===== src/rtl/control_unit_if.sv =====
// control_unit_if: IR/condition inputs and the full control word between the control unit and the datapath.
interface control_unit_if;
  logic [31:0] ir;
  logic        con_ff;
  logic PCout, Zlowout, Zhighout, MDRout, Cout, In_Portout, LOout, HIout;
  logic MARIn, ZIn, PCIn, MDRIn, IRIn, YIn, IncPC, HiIn, LoIn, CIn, CONIn, OutPortIn;
  logic read, write;
  logic Gra, Grb, Grc, Rin, Rout, BAout;
  logic [4:0] alu_op;
  modport master (
    input  ir, con_ff,
    output PCout, Zlowout, Zhighout, MDRout, Cout, In_Portout, LOout, HIout,
           MARIn, ZIn, PCIn, MDRIn, IRIn, YIn, IncPC, HiIn, LoIn, CIn, CONIn, OutPortIn,
           read, write, Gra, Grb, Grc, Rin, Rout, BAout, alu_op
  );
  modport slave (
    output ir, con_ff,
    input  PCout, Zlowout, Zhighout, MDRout, Cout, In_Portout, LOout, HIout,
           MARIn, ZIn, PCIn, MDRIn, IRIn, YIn, IncPC, HiIn, LoIn, CIn, CONIn, OutPortIn,
           read, write, Gra, Grb, Grc, Rin, Rout, BAout, alu_op
  );
endinterface


===== src/rtl/control_unit.sv =====
// control_unit: multicycle control FSM decoding state + ir[31:27] into the datapath control word.
// Optional STEP_EN macro adds a WAIT_STEP state that waits for a step pulse before every fetch.
module control_unit #(
  parameter int         MEM_WAIT = 0,
  parameter logic [4:0] ADD_OP   = 5'b00011
) (
  input  logic clk,
  input  logic clr,
  input  logic stop,
  input  logic step,
  control_unit_if.master bus,
  output logic run
);
  typedef enum logic [3:0] {T0, T1, T2, T3, T4, T5, T6, T7, RST, HALT, WAIT_STEP} state_t;
`ifdef STEP_EN
  localparam state_t START = WAIT_STEP;
`else
  localparam state_t START = T0;
`endif
  localparam int CW = (MEM_WAIT > 0) ? $clog2(MEM_WAIT + 1) : 1;
  state_t s;
  logic [CW-1:0] cnt;
  logic [4:0] op;
  logic rr, imm, un, md, ld, ldi, st, br, jr, inp, outp, mfhi, mflo, hlt, nopc;
  logic mw_done, hold, last;
  assign op   = bus.ir[31:27];
  assign rr   = op inside {[5'd3:5'd10]};
  assign imm  = op inside {[5'd11:5'd13]};
  assign un   = op inside {5'd16, 5'd17};
  assign md   = op inside {5'd14, 5'd15};
  assign ld   = op == 5'd0;
  assign ldi  = op == 5'd1;
  assign st   = op == 5'd2;
  assign br   = op == 5'd18;
  assign jr   = op == 5'd19;
  assign inp  = op == 5'd21;
  assign outp = op == 5'd22;
  assign mfhi = op == 5'd23;
  assign mflo = op == 5'd24;
  assign hlt  = op == 5'd26;
  assign nopc = !(rr | imm | un | md | ld | ldi | st | br | jr | inp | outp | mfhi | mflo | hlt);
  // memory-read states stretch themselves by MEM_WAIT cycles before MDRIn fires
  assign mw_done = cnt == CW'(MEM_WAIT);
  assign hold    = (s == T1 || (s == T6 && ld)) && !mw_done;
  assign last = (s == T2 && nopc) || (s == T3 && (jr | inp | outp | mfhi | mflo)) ||
                (s == T4 && un) || (s == T5 && (rr | imm | ldi)) ||
                (s == T6 && (md | br)) || s == T7;
  always_ff @(posedge clk or negedge clr) begin
    if (!clr) begin
      s   <= RST;
      cnt <= '0;
    end else if (s == RST) begin
      s <= START;
    end else if (s == WAIT_STEP) begin
      s <= stop ? HALT : step ? T0 : WAIT_STEP;
    end else if (s != HALT) begin
      cnt <= hold ? cnt + 1'b1 : '0;
      if (!hold)
        s <= (s == T2 && hlt) ? HALT : last ? (stop ? HALT : START) : state_t'(s + 4'd1);
    end
  end
  assign run            = !(s == RST || s == HALT);
  assign bus.PCout      = s == T0 || (s == T4 && br);
  assign bus.Zlowout    = (s == T1 && mw_done) || (s == T4 && un) ||
                          (s == T5 && (rr | imm | ldi | ld | st | md)) || (s == T6 && br);
  assign bus.Zhighout   = s == T6 && md;
  assign bus.MDRout     = s == T2 || (s == T7 && ld);
  assign bus.Cout       = (s == T4 && (imm | ldi | ld | st)) || (s == T5 && br);
  assign bus.In_Portout = s == T3 && inp;
  assign bus.LOout      = s == T3 && mflo;
  assign bus.HIout      = s == T3 && mfhi;
  assign bus.MARIn      = s == T0 || (s == T5 && (ld | st));
  assign bus.ZIn        = s == T0 || (s == T3 && un) ||
                          (s == T4 && (rr | imm | ldi | ld | st | md)) || (s == T5 && br);
  assign bus.PCIn       = (s == T1 && mw_done) || (s == T3 && jr) || (s == T6 && br && bus.con_ff);
  assign bus.MDRIn      = (s == T1 && mw_done) || (s == T6 && ((ld && mw_done) || st));
  assign bus.IRIn       = s == T2;
  assign bus.YIn        = (s == T3 && (rr | imm | ldi | ld | st | md)) || (s == T4 && br);
  assign bus.IncPC      = s == T0;
  assign bus.HiIn       = s == T6 && md;
  assign bus.LoIn       = s == T5 && md;
  assign bus.CIn        = 1'b0;
  assign bus.CONIn      = s == T3 && br;
  assign bus.OutPortIn  = s == T3 && outp;
  assign bus.read       = s == T1 || (s == T6 && ld);
  assign bus.write      = s == T7 && st;
  assign bus.Gra        = (s == T3 && (md | br | jr | inp | outp | mfhi | mflo)) || (s == T4 && un) ||
                          (s == T5 && (rr | imm | ldi)) || (s == T6 && st) || (s == T7 && ld);
  assign bus.Grb        = (s == T3 && (rr | imm | un | ldi | ld | st)) || (s == T4 && md);
  assign bus.Grc        = s == T4 && rr;
  assign bus.Rin        = (s == T3 && (inp | mfhi | mflo)) || (s == T4 && un) ||
                          (s == T5 && (rr | imm | ldi)) || (s == T7 && ld);
  assign bus.Rout       = (s == T3 && (rr | imm | un | md | br | jr | outp)) ||
                          (s == T4 && (rr | md)) || (s == T6 && st);
  assign bus.BAout      = s == T3 && (ldi | ld | st);
  assign bus.alu_op     = ((s == T4 && (rr | imm | md)) || (s == T3 && un)) ? op : ADD_OP;
endmodule

===== src/flat_wrapper.sv =====
// flat-port wrapper written by rule: the top's interface ports become plain ports
module control_unit_flat 
#(
  parameter int         MEM_WAIT = 0,
  parameter logic [4:0] ADD_OP   = 5'b00011
)
  (clk, clr, stop, step, run, bus_ir, bus_con_ff, bus_PCout, bus_Zlowout, bus_Zhighout, bus_MDRout, bus_Cout, bus_In_Portout, bus_LOout, bus_HIout, bus_MARIn, bus_ZIn, bus_PCIn, bus_MDRIn, bus_IRIn, bus_YIn, bus_IncPC, bus_HiIn, bus_LoIn, bus_CIn, bus_CONIn, bus_OutPortIn, bus_read, bus_write, bus_Gra, bus_Grb, bus_Grc, bus_Rin, bus_Rout, bus_BAout, bus_alu_op);
  control_unit_if bus_i ();
  input  logic clk;
  input  logic clr;
  input  logic stop;
  input  logic step;
  output logic run;
  input wire logic [$bits(bus_i.ir)-1:0] bus_ir;
  input wire logic [$bits(bus_i.con_ff)-1:0] bus_con_ff;
  output wire logic [$bits(bus_i.PCout)-1:0] bus_PCout;
  output wire logic [$bits(bus_i.Zlowout)-1:0] bus_Zlowout;
  output wire logic [$bits(bus_i.Zhighout)-1:0] bus_Zhighout;
  output wire logic [$bits(bus_i.MDRout)-1:0] bus_MDRout;
  output wire logic [$bits(bus_i.Cout)-1:0] bus_Cout;
  output wire logic [$bits(bus_i.In_Portout)-1:0] bus_In_Portout;
  output wire logic [$bits(bus_i.LOout)-1:0] bus_LOout;
  output wire logic [$bits(bus_i.HIout)-1:0] bus_HIout;
  output wire logic [$bits(bus_i.MARIn)-1:0] bus_MARIn;
  output wire logic [$bits(bus_i.ZIn)-1:0] bus_ZIn;
  output wire logic [$bits(bus_i.PCIn)-1:0] bus_PCIn;
  output wire logic [$bits(bus_i.MDRIn)-1:0] bus_MDRIn;
  output wire logic [$bits(bus_i.IRIn)-1:0] bus_IRIn;
  output wire logic [$bits(bus_i.YIn)-1:0] bus_YIn;
  output wire logic [$bits(bus_i.IncPC)-1:0] bus_IncPC;
  output wire logic [$bits(bus_i.HiIn)-1:0] bus_HiIn;
  output wire logic [$bits(bus_i.LoIn)-1:0] bus_LoIn;
  output wire logic [$bits(bus_i.CIn)-1:0] bus_CIn;
  output wire logic [$bits(bus_i.CONIn)-1:0] bus_CONIn;
  output wire logic [$bits(bus_i.OutPortIn)-1:0] bus_OutPortIn;
  output wire logic [$bits(bus_i.read)-1:0] bus_read;
  output wire logic [$bits(bus_i.write)-1:0] bus_write;
  output wire logic [$bits(bus_i.Gra)-1:0] bus_Gra;
  output wire logic [$bits(bus_i.Grb)-1:0] bus_Grb;
  output wire logic [$bits(bus_i.Grc)-1:0] bus_Grc;
  output wire logic [$bits(bus_i.Rin)-1:0] bus_Rin;
  output wire logic [$bits(bus_i.Rout)-1:0] bus_Rout;
  output wire logic [$bits(bus_i.BAout)-1:0] bus_BAout;
  output wire logic [$bits(bus_i.alu_op)-1:0] bus_alu_op;
  assign bus_i.ir = bus_ir;
  assign bus_i.con_ff = bus_con_ff;
  assign bus_PCout = bus_i.PCout;
  assign bus_Zlowout = bus_i.Zlowout;
  assign bus_Zhighout = bus_i.Zhighout;
  assign bus_MDRout = bus_i.MDRout;
  assign bus_Cout = bus_i.Cout;
  assign bus_In_Portout = bus_i.In_Portout;
  assign bus_LOout = bus_i.LOout;
  assign bus_HIout = bus_i.HIout;
  assign bus_MARIn = bus_i.MARIn;
  assign bus_ZIn = bus_i.ZIn;
  assign bus_PCIn = bus_i.PCIn;
  assign bus_MDRIn = bus_i.MDRIn;
  assign bus_IRIn = bus_i.IRIn;
  assign bus_YIn = bus_i.YIn;
  assign bus_IncPC = bus_i.IncPC;
  assign bus_HiIn = bus_i.HiIn;
  assign bus_LoIn = bus_i.LoIn;
  assign bus_CIn = bus_i.CIn;
  assign bus_CONIn = bus_i.CONIn;
  assign bus_OutPortIn = bus_i.OutPortIn;
  assign bus_read = bus_i.read;
  assign bus_write = bus_i.write;
  assign bus_Gra = bus_i.Gra;
  assign bus_Grb = bus_i.Grb;
  assign bus_Grc = bus_i.Grc;
  assign bus_Rin = bus_i.Rin;
  assign bus_Rout = bus_i.Rout;
  assign bus_BAout = bus_i.BAout;
  assign bus_alu_op = bus_i.alu_op;
  control_unit #(.MEM_WAIT(MEM_WAIT), .ADD_OP(ADD_OP)) u_core (.clk(clk), .clr(clr), .stop(stop), .step(step), .bus(bus_i), .run(run));
endmodule

===== config.mk =====
export PLATFORM = asap7
export DESIGN_NAME = control_unit_flat
export DESIGN_NICKNAME = d
export VERILOG_FILES = /design/src/rtl/control_unit_if.sv /design/src/rtl/control_unit.sv /design/src/flat_wrapper.sv
export SDC_FILE = /design/constraint.sdc
export NUM_CORES = 1
export LEC_CHECK = 0
export BUFFER_PORTS_ARGS = -buffer_cell BUFx2_ASAP7_75t_R
export CORE_MARGIN = 1.5
export CORE_UTILIZATION = 45
export CORNER = TC
export CTS_CLUSTER_SIZE = 14
export DETAILED_ROUTE_END_ITERATION = 12
export HOLD_SLACK_MARGIN = 8.0
export PLACE_DENSITY = 0.82
export SETUP_SLACK_MARGIN = 20.0
export SLEW_MARGIN = 25
export SYNTH_ARGS = -nofsm -noshare
export SYNTH_HDL_FRONTEND = slang
export SYNTH_SLANG_ARGS = --single-unit

===== constraint.sdc =====
# times in ps, capacitances in fF
create_clock -name clk -period 305 [get_ports clk]
set_clock_uncertainty 5 [all_clocks]
set_input_delay 15.25 -clock clk [delete_from_list [all_inputs] [get_ports clk]]
set_output_delay 15.25 -clock clk [all_outputs]
set_load 5 [all_outputs]

After elaboration in Yosys (flattened, before gate mapping)
Cells that the tools add are included.
{"block": "totals", "register_bits": 5, "in_bits": 37, "out_inout_bits": 34, "wordCells": 175}
{"block": "classes", "addsub": 2, "magnitude_cmp": 4, "eq_ne": 25, "muxes": 11, "n_bitwise": 46, "reduce_logical": 85}
{"cell": "equality test 5 bit, second input constant", "count": 9}
{"cell": "logical AND 1 bit", "count": 43}
{"cell": "bitwise OR 1 bit", "count": 43}
{"cell": "two-way mux 4 bit", "count": 9}
{"cell": "logical OR 1 bit", "count": 33}
{"cell": "equality test 4 x 3 -> 1 bit, second input constant", "count": 4}
{"cell": "equality test 4 bit, second input constant", "count": 3}
{"cell": "equality test 5 x 4 -> 1 bit, second input constant", "count": 2}
{"cell": "less-or-equal comparator 5 x 4 -> 1 bit, second input constant", "count": 2}
{"cell": "equality test 4 x 2 -> 1 bit, second input constant", "count": 2}
{"cell": "equality test 5 x 1 -> 1 bit, second input constant", "count": 1}
{"cell": "equality test 5 x 2 -> 1 bit, second input constant", "count": 1}
{"cell": "greater-or-equal comparator 5 x 2 -> 1 bit, second input constant", "count": 1}
{"cell": "greater-or-equal comparator 5 x 4 -> 1 bit, second input constant", "count": 1}
{"cell": "logical NOT 5 bit", "count": 1}
{"cell": "two-way mux 5 bit", "count": 1}
{"cell": "adder 4 x 1 -> 4 bit, second input constant", "count": 1}
{"cell": "equality test 4 x 1 -> 1 bit, second input constant", "count": 1}
{"cell": "logical NOT 4 bit", "count": 1}
{"cell": "inequality test 4 bit, second input constant", "count": 1}
{"cell": "nonzero test 2 bit", "count": 2}
{"cell": "inequality test 3 bit, second input constant", "count": 1}
{"cell": "inverter 1 bit", "count": 3}
{"cell": "AND reduction 3 bit", "count": 1}
{"cell": "5 further kinds", "count": 6}

Longest topological paths before layout
{"block": "depth", "ltp_word": 28, "ltp_mapped": 7, "ltp_nobuf": 6}

Least setup slack after synthesis
Ideal clock, no wire load.
{"block": "synth_timing", "kind": "reg-to-output", "from": "reg u_core.s[2]", "to": "out bus_Rout", "arrival_ps": 262.6, "t_required_ps": 284.8, "setup_slack_ps": 22.2, "stages_incl_launch_ff": 7, "n_path_buf": 1, "path_cell_list": "DFFASRHQNx1 BUFx3 INVx3 AND4x1 AND2x2 AND3x1 OR4x1"}
{"block": "synth_via", "elab_chain_len": 4, "word_cells_on_any_way": 8, "cone_classes": "eq/ne: 3; reduce/logical: 5"}
{"item": "from (decl)", "line_no": "control_unit.sv:21", "source": "state_t s;"}
{"item": "from (signal assigned)", "line_no": "control_unit.sv:55", "source": "s <= stop ? HALT : step ? T0 : WAIT_STEP;"}
{"item": "from (signal assigned)", "line_no": "control_unit.sv:59", "source": "s <= (s == T2 && hlt) ? HALT : last ? (stop ? HALT : START) : state_t'(s + 4'd1);"}
{"item": "equality test 4 x 2 -> 1 bit / equality test 4 x 3 -> 1 bit (equally long branches)", "line_no": "control_unit.sv:93, control_unit.sv:94"}
{"item": "logical AND 1 bit (on tied branches)", "line_no": "control_unit.sv:93, control_unit.sv:94"}
{"item": "logical OR 1 bit", "line_no": "control_unit.sv:93", "source": "assign bus.Rout = (s == T3 && (rr | imm | un | md | br | jr | outp)) ||"}
{"item": "logical OR 1 bit *", "line_no": "control_unit.sv:94", "source": "(s == T4 && (rr | md)) || (s == T6 && st);"}
{"item": "to (decl)", "line_no": "flat_wrapper.sv:42", "source": "output wire logic [$bits(bus_i.Rout)-1:0] bus_Rout;"}
Every way passes the cells marked *; elsewhere a longest branch is shown, timed or not.

Final worst setup path
{"block": "layout_timing", "from": "reg u_core.s[2]", "to": "out bus_Rin"}
{"block": "layout_via", "elab_chain_len": 5, "word_cells_on_any_way": 11, "cone_classes": "eq/ne: 4; reduce/logical: 7"}
{"item": "equality test 4 x 2 -> 1 bit / equality test 4 x 3 -> 1 bit (equally long branches)", "line_no": "control_unit.sv:91", "source": "assign bus.Rin = (s == T3 && (inp | mfhi | mflo)) || (s == T4 && un) ||"}
{"item": "logical AND 1 bit", "line_no": "control_unit.sv:91"}
{"item": "logical OR 1 bit (2 in a row)", "line_no": "control_unit.sv:91"}
{"item": "logical OR 1 bit *", "line_no": "control_unit.sv:92", "source": "(s == T5 && (rr | imm | ldi)) || (s == T7 && ld);"}
{"item": "to (decl)", "line_no": "flat_wrapper.sv:41", "source": "output wire logic [$bits(bus_i.Rin)-1:0] bus_Rin;"}
Marked as above.

==> out/qor.yml <==
timing:
  slew_violations: 0
  holdWs_ps: 14.2
  period_share: 0.990
  worst_slack_ps: 3.05
  rsz0062_at_grt: "true"
  timing.final.hold_violations: 0
  finalSetupViolCount: 0
  max_slew_margin: 0.760
  max_freq_ghz: 3.31
  worstMarginPinSlew_ps: 77.0
  finalSetupTns_ps: 0
  finalCriticalPeriod_ps: 302
worst_setup_path:
  crit_buf_inv: 2
  path_cells: "BUFx3 > OR4x1 > OR4x1 > NAND2x1 > AO21x1 > BUFx3"
  reg2reg_slack_ps: 17
  worstPathArrival_ps: 282
  worst_path_max_delay_cell: "DFFASRHQNx1"
  crit_path_max_incr_delay_ps: 67
  path_class: "flop to output pin"
  critPathRequiredTime_ps: 285
  endpoint_kind: "output pin"
  cp_top_family: "simple AND/OR/NAND/NOR gates"
  critPathLaunchType: "flop"
  path_max_fanout: 5
synth:
  ys.flop_type: "DFFASRHQNx1"
  yosys.cell_types.count: 33
  netlist.top_cell.by_area: "DFFASRHQNx1"
  synth-seq-cells: 4
  syn_avg_cell_area_um2: 0.100
  ys_top_cells_by_area: "DFFASRHQNx1 10%, AND4x1 9.7%, AND2x2 8.9%"
  yosysTopAreaCellShare: 0.103
  synthCells: 147
  yosysWarnings: 1
  synth_area_um2: 14.8
  seq_area_frac_synth: 0.103
  async_flop_share: 1.00
final_layout:
  largest_reg_flops: 4
  area_growth_syn_to_layout_pct: 45.8
  nets: 248
  layout-drive-gt1-share: 0.536
  reg.largest.list: "u_core.s (4)"
  top_register: "u_core.s"
  n_antenna_cell: 0
route:
  routed_wl_um: 464
  vias_per_cell: 7.01
  first_pass_iters: 2
  route.layer.m2.wl_um: 155
  drc_errors: 0
  dr_wl_m3_um: 226
  wl_m4_um: 63
  drtIter0Drc: 57
  antenna_left: 0
  wl_per_cell_um: 1.86
  dr_total_vias: 1746
pwr:
  combPwrFrac: 0.851
  netSwitchingPower_w: 0.000173
  seq_power_share: 0.104
  p_leak_nw: 22.4
  p_int_w: 0.000189
  powerDensity_mw_per_mm2: 16800
  clkPwrFrac: 0.045
  irDropWorstVdd_mv: 11.2
  p_sw_frac: 0.478
floorplan:
  die_w_um: 8.73
  die_area_um2: 76.1
  start_util: 0.482
  coreArea_um2: 30.6
  num_io_pins: 71
  row_count: 20
  die_h_um: 8.73
clock_tree:
  clk_latency_ps: 34
  cts_sinks: 4
  cts-root-buf: "BUFx2"
  tritoncts: "built"
  cts.htree.levels: 1
  clock_path_buffers: 2
  cts.clk_slew.worst_paths_ps: 11
  cts_buffers: 3
placement:
  io_buffers: 42
  hpwlAfterDp_um: 336
  routabilityCongestion: 0.516
  pre_cts_ws_ps: 17.9
global_routing:
  grt_pass1_wl_um: 709
  grt.overflow.total: 0
  grt_max_degree: 15
  grt_pass1_vias: 1552
  grtUsageTotal: 0.0682
run:
  drv_cap: 0
worst_hold_path:
  worstHoldPathType: "input port to asynchronous set/reset pin"
run_status:
  status: "complete, no violations"
[placed cells by master (no fill, tap or decap), types with 7 or more instances in the layout]
master,instances
AND2x2,12
AND3x1,13
AND4x1,12
AO21x1,11
BUFx2,37
BUFx3,32
INVx1,10
NAND2x1,8
NOR2x1,7
OA21x2,7
OR4x1,9
[layer usage]
| layer | vias up | GRT usage | part of all wire |
|---|---|---|---|
| M3 | 182 | 0.138 | 0.49 |
| M5 | 0 | 0.0263 | 0.041 |
| M6 | 0 | 0 | 0 |
| M7 | - | 0 | 0 |
| M4 | 23 | 0.0159 | 0.14 |
| M2 | 888 | 0.149 | 0.33 |
| M1 | 653 | - | - |
[what timing repair did]
| item | CTS | global route |
|---|---|---|
| pin swaps | 9 | 9 |
| setup buffers | 12 | 5 |
| hold buffers | 3 | 0 |
| hold endpoints to repair | 4 | 0 |
| setup endpoints to repair | 17 | 13 |
| gates resized for setup | 17 | 13 |
[logic make-up after synthesis]
kind of cell,Yosys count,synth area share
DFF,4,0.103
and+or+nand+nor,73,0.459
xor gates and xnor gates,1,0.0109
other,2,0.00593
AOI/OAI and AO/OA,38,0.292
buffers and inverters,29,0.128
[synthesized netlist by cell type (all sizes together), types with 4 or more instances]
library cell,count
BUF,16
AND2,15
AND3,14
AND4,14
AO21,13
INV,13
OR4,9
NAND2,8
NOR2,7
OA21,7
DFFASRHQN,4
OR3,4
[power groups by stage]
stage               logic, W  registers, W  clock network (W)
floorplan           0.000199     0.0000336                  0
global placement    0.000243     0.0000398                  0
detailed placement  0.000247     0.0000400                  0
CTS                 0.000286     0.0000372          0.0000160
global route        0.000318     0.0000382          0.0000172
finish              0.000308     0.0000375          0.0000164
[path summary, 6_finish.rpt]
path | from | endpoint | depth (start not counted)
hold / removal | clr | u_core.s[2] | 4
max in group asynchronous | clr | u_core.s[3] | 4
setup reg to reg | u_core.s[0] | u_core.s[1] | 7
min in group clk | step | u_core.s[1] | 4
hold reg to reg | u_core.s[0] | u_core.s[1] | 3
setup / recovery | u_core.s[2] | bus_Rin | 6
[metrics by stage]
step / total power [W] / cell area, um^2 / util / std cells
4_1_cts: 0.000339 / 20.6 / 0.672 / 244
3_3_place_gp: 0.000283 / 18.8 / 0.613 / 226
6_report: 0.000362 / 21.5 / 0.702 / 249
3_5_place_dp: 0.000287 / 18.8 / 0.613 / 226
2_1_floorplan: 0.000232 / 14.9 / - / 150
5_1_grt: 0.000374 / 21.5 / 0.702 / 249
[final cells by class]
type | count | area [um^2]
tap | 40 | 1.17
inverter | 13 | 0.642
clock buffer | 3 | 0.219
sequential | 4 | 1.52
tie | 5 | 0.219
multi-input combinational | 112 | 11.6
timing repair buffer | 72 | 6.15
fill | 153 | 9.11
[worst reg2reg max path, stage by stage, from the launching register on]
cell,delay [ps]
DFFASRHQNx1,70
BUFx6f,29
BUFx3,20
OR4x1,43
AO31x2,25
AND4x1,21
OA211x2,40
AO22x2,28
(Power assumes the default switching activity.)
